File: config.mk
export PLATFORM = asap7
export DESIGN_NAME = alu_result_fifo
export DESIGN_NICKNAME = d
export VERILOG_FILES = /design/src/rtl/alu_result_fifo.sv
export SDC_FILE = /design/constraint.sdc
export NUM_CORES = 1
export LEC_CHECK = 0
export ABC_AREA = 1
export BUFFER_PORTS_ARGS = -buffer_cell BUFx2_ASAP7_75t_R
export CORE_MARGIN = 1
export CORE_UTILIZATION = 30
export CORNER = BC
export CTS_BUF_LIST = BUFx2_ASAP7_75t_R
export DETAILED_ROUTE_END_ITERATION = 8
export HOLD_SLACK_MARGIN = 6.0
export SLEW_MARGIN = 20
export SYNTH_ARGS = -nofsm -noshare
export SYNTH_HDL_FRONTEND = slang
export SYNTH_SLANG_ARGS = --single-unit
File: constraint.sdc
# times in ps, capacitances in fF
create_clock -name clk -period 233 [get_ports clk]
set_input_delay 34.95 -clock clk [delete_from_list [all_inputs] [get_ports clk]]
set_output_delay 34.95 -clock clk [all_outputs]
set_load 0.5 [all_outputs]
File: src/rtl/alu_result_fifo.sv
// alu_result_fifo: capture stage behind the add/sub ALU.
// Each accepted ALU result is stored with its derived zero and carry flags in a DEPTH-entry
// circular buffer. The buffer drains over a valid/ready stream.
// Ports:
//   clk, rst_n                 clock and asynchronous active-low reset
//   in_valid / in_ready        upstream handshake (in_ready = not full)
//   alu_out, alu_carry,        ALU result, carry and op select, sampled on push
//   alu_sub
//   out_valid / out_ready      downstream handshake for the head entry
//   out_data, out_carry,       head entry fields; while empty they hold the last popped entry
//   out_zero, out_sub
//   count                      entries currently held
//   total_cnt                  accepted pushes, wraps modulo 2^16
module alu_result_fifo #(
  parameter int unsigned BITS  = 8,
  parameter int unsigned DEPTH = 4
) (
  input  logic                       clk,
  input  logic                       rst_n,
  input  logic                       in_valid,
  output logic                       in_ready,
  input  logic [BITS-1:0]            alu_out,
  input  logic                       alu_carry,
  input  logic                       alu_sub,
  output logic                       out_valid,
  input  logic                       out_ready,
  output logic [BITS-1:0]            out_data,
  output logic                       out_carry,
  output logic                       out_zero,
  output logic                       out_sub,
  output logic [$clog2(DEPTH):0]     count,
  output logic [15:0]                total_cnt
);

  localparam int unsigned PtrW = $clog2(DEPTH);
  localparam int unsigned CntW = PtrW + 1;

  logic [BITS-1:0] data_mem  [DEPTH];
  logic            carry_mem [DEPTH];
  logic            zero_mem  [DEPTH];
  logic            sub_mem   [DEPTH];

  logic [PtrW-1:0] wr_ptr_q, wr_ptr_d;
  logic [PtrW-1:0] rd_ptr_q, rd_ptr_d;
  logic [CntW-1:0] count_q, count_d;
  logic [15:0]     total_q, total_d;

  // Fields of the most recently popped entry, shown while the buffer is empty.
  logic [BITS-1:0] last_data_q;
  logic            last_carry_q, last_zero_q, last_sub_q;

  logic push, pop;
  logic entry_carry, entry_zero;

  assign in_ready  = (count_q != CntW'(DEPTH));
  assign out_valid = (count_q != '0);
  assign push      = in_valid && in_ready;
  assign pop       = out_valid && out_ready;

  // Carry out of a subtract is meaningless to the consumer, so it is stored as 0.
  assign entry_carry = alu_sub ? 1'b0 : alu_carry;
  assign entry_zero  = (alu_out == '0);

  always_comb begin
    wr_ptr_d = wr_ptr_q;
    rd_ptr_d = rd_ptr_q;
    count_d  = count_q;
    total_d  = total_q;
    if (push) begin
      wr_ptr_d = (wr_ptr_q == PtrW'(DEPTH - 1)) ? '0 : wr_ptr_q + 1'b1;
      total_d  = total_q + 16'd1;
    end
    if (pop) begin
      rd_ptr_d = (rd_ptr_q == PtrW'(DEPTH - 1)) ? '0 : rd_ptr_q + 1'b1;
    end
    if (push && !pop) begin
      count_d = count_q + 1'b1;
    end else if (pop && !push) begin
      count_d = count_q - 1'b1;
    end
  end

  always_ff @(posedge clk or negedge rst_n) begin
    if (!rst_n) begin
      wr_ptr_q <= '0;
      rd_ptr_q <= '0;
      count_q  <= '0;
      total_q  <= '0;
    end else begin
      wr_ptr_q <= wr_ptr_d;
      rd_ptr_q <= rd_ptr_d;
      count_q  <= count_d;
      total_q  <= total_d;
    end
  end

  always_ff @(posedge clk or negedge rst_n) begin
    if (!rst_n) begin
      for (int i = 0; i < DEPTH; i++) begin
        data_mem[i]  <= '0;
        carry_mem[i] <= 1'b0;
        zero_mem[i]  <= 1'b0;
        sub_mem[i]   <= 1'b0;
      end
    end else begin
      for (int i = 0; i < DEPTH; i++) begin
        if (push && (wr_ptr_q == PtrW'(i))) begin
          data_mem[i]  <= alu_out;
          carry_mem[i] <= entry_carry;
          zero_mem[i]  <= entry_zero;
          sub_mem[i]   <= alu_sub;
        end
      end
    end
  end

  always_ff @(posedge clk or negedge rst_n) begin
    if (!rst_n) begin
      last_data_q  <= '0;
      last_carry_q <= 1'b0;
      last_zero_q  <= 1'b0;
      last_sub_q   <= 1'b0;
    end else if (pop) begin
      last_data_q  <= data_mem[rd_ptr_q];
      last_carry_q <= carry_mem[rd_ptr_q];
      last_zero_q  <= zero_mem[rd_ptr_q];
      last_sub_q   <= sub_mem[rd_ptr_q];
    end
  end

  always_comb begin
    out_data  = last_data_q;
    out_carry = last_carry_q;
    out_zero  = last_zero_q;
    out_sub   = last_sub_q;
    if (out_valid) begin
      out_data  = data_mem[rd_ptr_q];
      out_carry = carry_mem[rd_ptr_q];
      out_zero  = zero_mem[rd_ptr_q];
      out_sub   = sub_mem[rd_ptr_q];
    end
  end

  assign count     = count_q;
  assign total_cnt = total_q;

endmodule

======== Word level (Yosys, flattened, before mapping) ========
Cells that the tools add are included.
operators by class
  add/sub/neg operators ................... 5
  multiplexer cells ....................... 21
  bitwise operators ....................... 1
  reductions and logical operators ........ 14
  order comparisons ....................... 1
  eq/ne operators ......................... 5
operator list
  kind                                                                 count
  8-bit two-way mux                                                    3
  16-bit by 1-bit adder with 16-bit output (second input constant)     1
  8-bit binary-select mux with 2-bit select                            1
  1-bit two-way mux                                                    10
  1-bit logical AND                                                    8
  8-bit logical NOT                                                    1
  1-bit binary-select mux with 2-bit select                            3
  2-bit == test (second input constant)                                3
  3-bit two-way mux                                                    2
  2-bit by 1-bit adder with 2-bit output (second input constant)       2
  2-bit two-way mux                                                    2
  3-bit by 1-bit adder with 3-bit output (second input constant)       1
  3-bit greater-or-equal comparator (second input constant)            1
  3-bit != test (second input constant)                                1
  2-bit NOT with 3-bit output                                          1
  3-bit nonzero test                                                   1
  3-bit by 1-bit subtractor with 3-bit output (second input constant)  1
  2-bit by 1-bit == test with 1-bit output (second input constant)     1
  1-bit logical NOT                                                    2
  2-bit logical NOT                                                    1
  2-bit nonzero test                                                   1
word-level totals
  output and inout port bits .............. 32
  register bits ........................... 78
  logic and storage cells ................. 71
  input bits .............................. 14

======== Logic depth before layout (Yosys ltp) ========
  depth after elaboration ................. 6
  mapped depth ............................ 7

======== Worst setup path after synthesis ========
No wires, ideal clock.
  kind .................................... register to register
  start ................................... reg count_q[0], in the netlist count[0]
  end ..................................... reg count_q[2], in the netlist count[2]
  clock period less this slack ............ 190.3 ps
  arrival ................................. 175.6 ps
  cell stages (with the launch flop) ...... 7
  path buffers ............................ 1
  setup slack ............................. 42.7 ps
  setup time .............................. 14.7 ps
  cell sequence ........................... DFFASRHQNx1 > NAND2x1 > OAI21x1 > BUFx2 > NAND3x1 > NAND2x1 > XOR2x2
on the way
  word-level cells in the longest chain between the ends .. 5
  elaborated cells on any way between the ends .. 13
RTL lines
  element                                                                                              line  RTL
  start, declared                                                                                      45    logic [CntW-1:0] count_q, count_d;
  start signal, assigned                                                                               92    count_q <= count_d;
  parallel branches: the longest is 5 deep, another holds 3-bit by 1-bit subtractor with 3-bit output  n/a
Several ways; the timed one is not identified. The select of a mux whose other input is x is not followed.
A chain may end at the register's enable or synchronous reset.

======== Worst setup path in the final report ========
  start ................................... reg rd_ptr_q[0]
  end ..................................... out out_data[3]
on the way
  word-level cells in the longest chain between the ends .. 5
RTL lines
  element                                               line  RTL
  start, declared                                       44    logic [PtrW-1:0] rd_ptr_q, rd_ptr_d;
  start signal, assigned                                91    rd_ptr_q <= rd_ptr_d;
  2-bit NOT with 3-bit output (implied by the code)     137   out_data = data_mem[rd_ptr_q];
  8-bit binary-select mux with 2-bit select             137
  8-bit two-way mux (implied by the code) (2 in a row)  137
  8-bit two-way mux                                     136   if (out_valid) begin
  end, declared                                         27    output logic [BITS-1:0] out_data,
Every way passes these cells. The select of a mux whose other input is x is not followed.

==> run_results.csv <==
group,metric,value,unit
detailed_routing,wire_per_inst,1.71,um
place,gp_congestion,0.554,
clock_tree,clockRootBuffer,"BUFx2",
detailed_routing,drt-initial-drc-count,54,
power,p_per_area,35600,nW/um2
sta,fin_crit,238,ps
finish,num_antenna_cells,0,
finish,layout_common_cells,"DFFASRHQNx1, TIEHIx1, INVx1",
finish,regArea,29.6,um2
floorplan,die_w,16.8,um
global_routing,grt_pass1_wl,2.04,mm
critical_path,worst_setup_path_start_kind,"flop",
critical_path,crit_family,"flip-flops",
sta,timing.final.ws_setup,-5.00,ps
clock_tree,cts_tree,"built",
critical_path,crit_type,"reg -> out",
finish,drive_above_1_share,0.258,
clock_tree,cts.clk_slew.worst_paths,29,ps
synthesis,synth_ff_type,"DFFASRHQNx1",
critical_path,slowest_delay,50,ps
power,internal-power,0.00163,W
power,peakVddDrop,0.00621,V
synthesis,synthCells,471,
clock_tree,clkLatencyLatePin,50,ps
global_routing,grt_max_degree,38,
detailed_routing,ant_nets,0,
synthesis,synth_area_per_cell,0.139,um2
critical_path,worstPathCellList,"INVx2 -> BUFx6f -> AO21x1 -> AO21x1 -> NAND2x1 -> AOI21x1 -> BUFx3",
floorplan,die_h,16.8,um
critical_path,cp_common_cell,"AO21x1",
power,leakagePower,36.6,nW
critical_path,crit_arrival,203,ps
detailed_routing,drt_pass1_iterations,4,
critical_path,required,198,ps
power,seqPwrFrac,0.315,
floorplan,rows,54,
clock_tree,cts_made_buffers,9,
sta,tightest_slew,85.2,ps
sta,slew_viol_final,0,
sta,final_hold_viol_count,0,
sta,fmaxAchievable,4200,MHz
finish,area_growth_syn_to_layout,19.5,%
finish,finish.utilization,0.365,
finish,nets,640,
detailed_routing,via_per_inst,5.90,
sta,finClkSkew,6.15,ps
floorplan,io_pins,46,
floorplan,dieArea,282,um2
sta,setup_viol,11,
finish,multi_input_area,30.4,um2
sta,relSlewSlack,0.734,
synthesis,ys_seq_elements,78,
critical_path,critical-path-slowest-cell,"DFFASRHQNx1",
worst_hold_path,worst_hold_path_type,"in -> reg",
global_routing,track_usage,0.0562,
power,p_sw_frac,0.417,
power,switchingPower,0.00117,W
run_status,violations,"negative setup slack",
floorplan,start_util,0.306,
place,place_area,75.0,um2
detailed_routing,drc,0,
run_status,status,"finished with violations",
synthesis,syn-cell-area,65.7,um2
sta,period_share,1.02,
synthesis,synthTopCellsByArea,"DFFASRHQNx1, AO21x1, NOR2x1",
flow_run,cap_violations,0,
clock_tree,cts.sinks,78,
place,place_inst,697,
clock_tree,clk_path_buf_depth,2,
synthesis,seq_area_frac_synth,0.450,
critical_path,worst-path-buf-inv,3,
power,pwr-share-clk,0.092,
finish,final_cells,739,
finish,num-fill-cells,1084,
place,portBuffers,45,
synthesis,ys_types,25,
critical_path,crit_fanout,11,
synthesis,synth.top_cell.area_share,0.450,
floorplan,coreArea,215,um2
global_routing,grt_pass1_vias,4048,
global_routing,overflow,0,
detailed_routing,vias,4358,
synthesis,yosysWarnings,1,
sta,rsz0062_at_grt,"yes",
clock_tree,cts_htree_levels,3,
place,hpwl,897,um
synthesis,async_flop_share,1.00,
finish,stdcell_area,78.5,um2
power,pwr-share-comb,0.594,
detailed_routing,wirelength,1.26,mm
synthesis,synth_top_area_cell,"DFFASRHQNx1",
critical_path,end_kind,"output port",
final timing paths:
| check | from | to | slack (ps) | cells past startpoint |
|---|---|---|---|---|
| setup / recovery | rd_ptr_q[0] | out_data[3] | -5 | 7 |
| hold / removal | alu_carry | carry_mem[3] | 10 | 3 |
| setup reg to reg | count[0] | total_cnt[11] | 27 | 8 |
| hold reg to reg | total_cnt[8] | total_cnt[8] | 48 | 1 |
| max in group asynchronous | rst_n | data_mem[22] | 195 | 3 |
| min in group asynchronous | rst_n | data_mem[6] | 10 | 3 |
timing repair:
action / in CTS / in global routing
gates cloned: 2 / 0
gates resized for setup: 15 / 1
hold endpoints to repair: 30 / 0
pin swaps: 9 / 5
setup buffers: 9 / 4
setup endpoints to repair: 11 / 11
hold buffers: 11 / 0
cells by family (layout without fill, tap and decap cells):
family                 after synthesis  count (layout)  synth area share
XOR/XNOR                            15              15            0.0366
flip-flops                          78              78             0.450
AO/OA/AOI/OAI                      129             129             0.198
AND/OR/NAND/NOR                    148             148             0.229
other                                1              78          0.000666
buffers and inverters              100             183            0.0855
layer usage:
metal / vias up / wire, um / global-route usage
M1: 1701 / - / -
M2: 2441 / 528 / 0.133
M3: 172 / 607 / 0.108
M4: 44 / 89 / 0.0171
M5: 0 / 36 / 0.0167
M6: 0 / 0 / 0
M7: - / 0 / 0
sequential cells by signal (all words and copies together), names as in the netlist:
register,cells
count,3
last_carry_q,1
sub_mem,4
wr_ptr_q,2
last_data_q,8
rd_ptr_q,2
data_mem,32
zero_mem,4
carry_mem,4
last_zero_q,1
last_sub_q,1
total_cnt,16
power by group through the flow:
stage / sequential, W / combinational [W] / clock, W
floorplan: 0.000897 / 0.00125 / 0
global placement: 0.000902 / 0.00151 / 0
detailed placement: 0.000904 / 0.00152 / 0
CTS: 0.000880 / 0.00164 / 0.000263
global route: 0.000889 / 0.00175 / 0.000278
finish: 0.000880 / 0.00166 / 0.000256
stage by stage:
step	setup TNS [ps]	worst slack (ps)	hold slack (ps)	total power [W]
after floorplan	0	42.7	18.0	0.00215
after global routing	-153	-16.0	6.35	0.00291
after global placement	0	40.6	40.5	0.00241
final	-37.0	-5.00	9.63	0.00280
after CTS	-60.5	-6.56	7.94	0.00279
after detailed placement	0	36.0	40.9	0.00242
worst register-to-register path, delay by kind of cell (launching register included):
kind	cells	stage delay, ps
AO/OA/AOI/OAI	2	27
flip-flops	1	49
buffers and inverters	2	48
AND/OR/NAND/NOR	4	70
final cells by class:
class	instances	share of cell area
tap	108	0.0401
multi-input combinational	292	0.388
tie	78	0.0435
sequential	78	0.377
inverter	80	0.0453
clock inverter	7	0.00650
clock buffer	9	0.00836
timing repair buffer	87	0.0918
cells in the mapped netlist, types with 3 or more instances:
master	instances
NOR2x1	45
DFFASRHQNx1	78
NOR3x1	3
AND2x2	14
AO21x1	69
AND3x1	13
NAND2x1	39
OAI21x1	31
AOI21x1	28
NAND3x1	5
INVx1	79
BUFx2	13
NAND2x2	22
XOR2x2	15
Note: power is estimated with default switching activity, not from simulation.
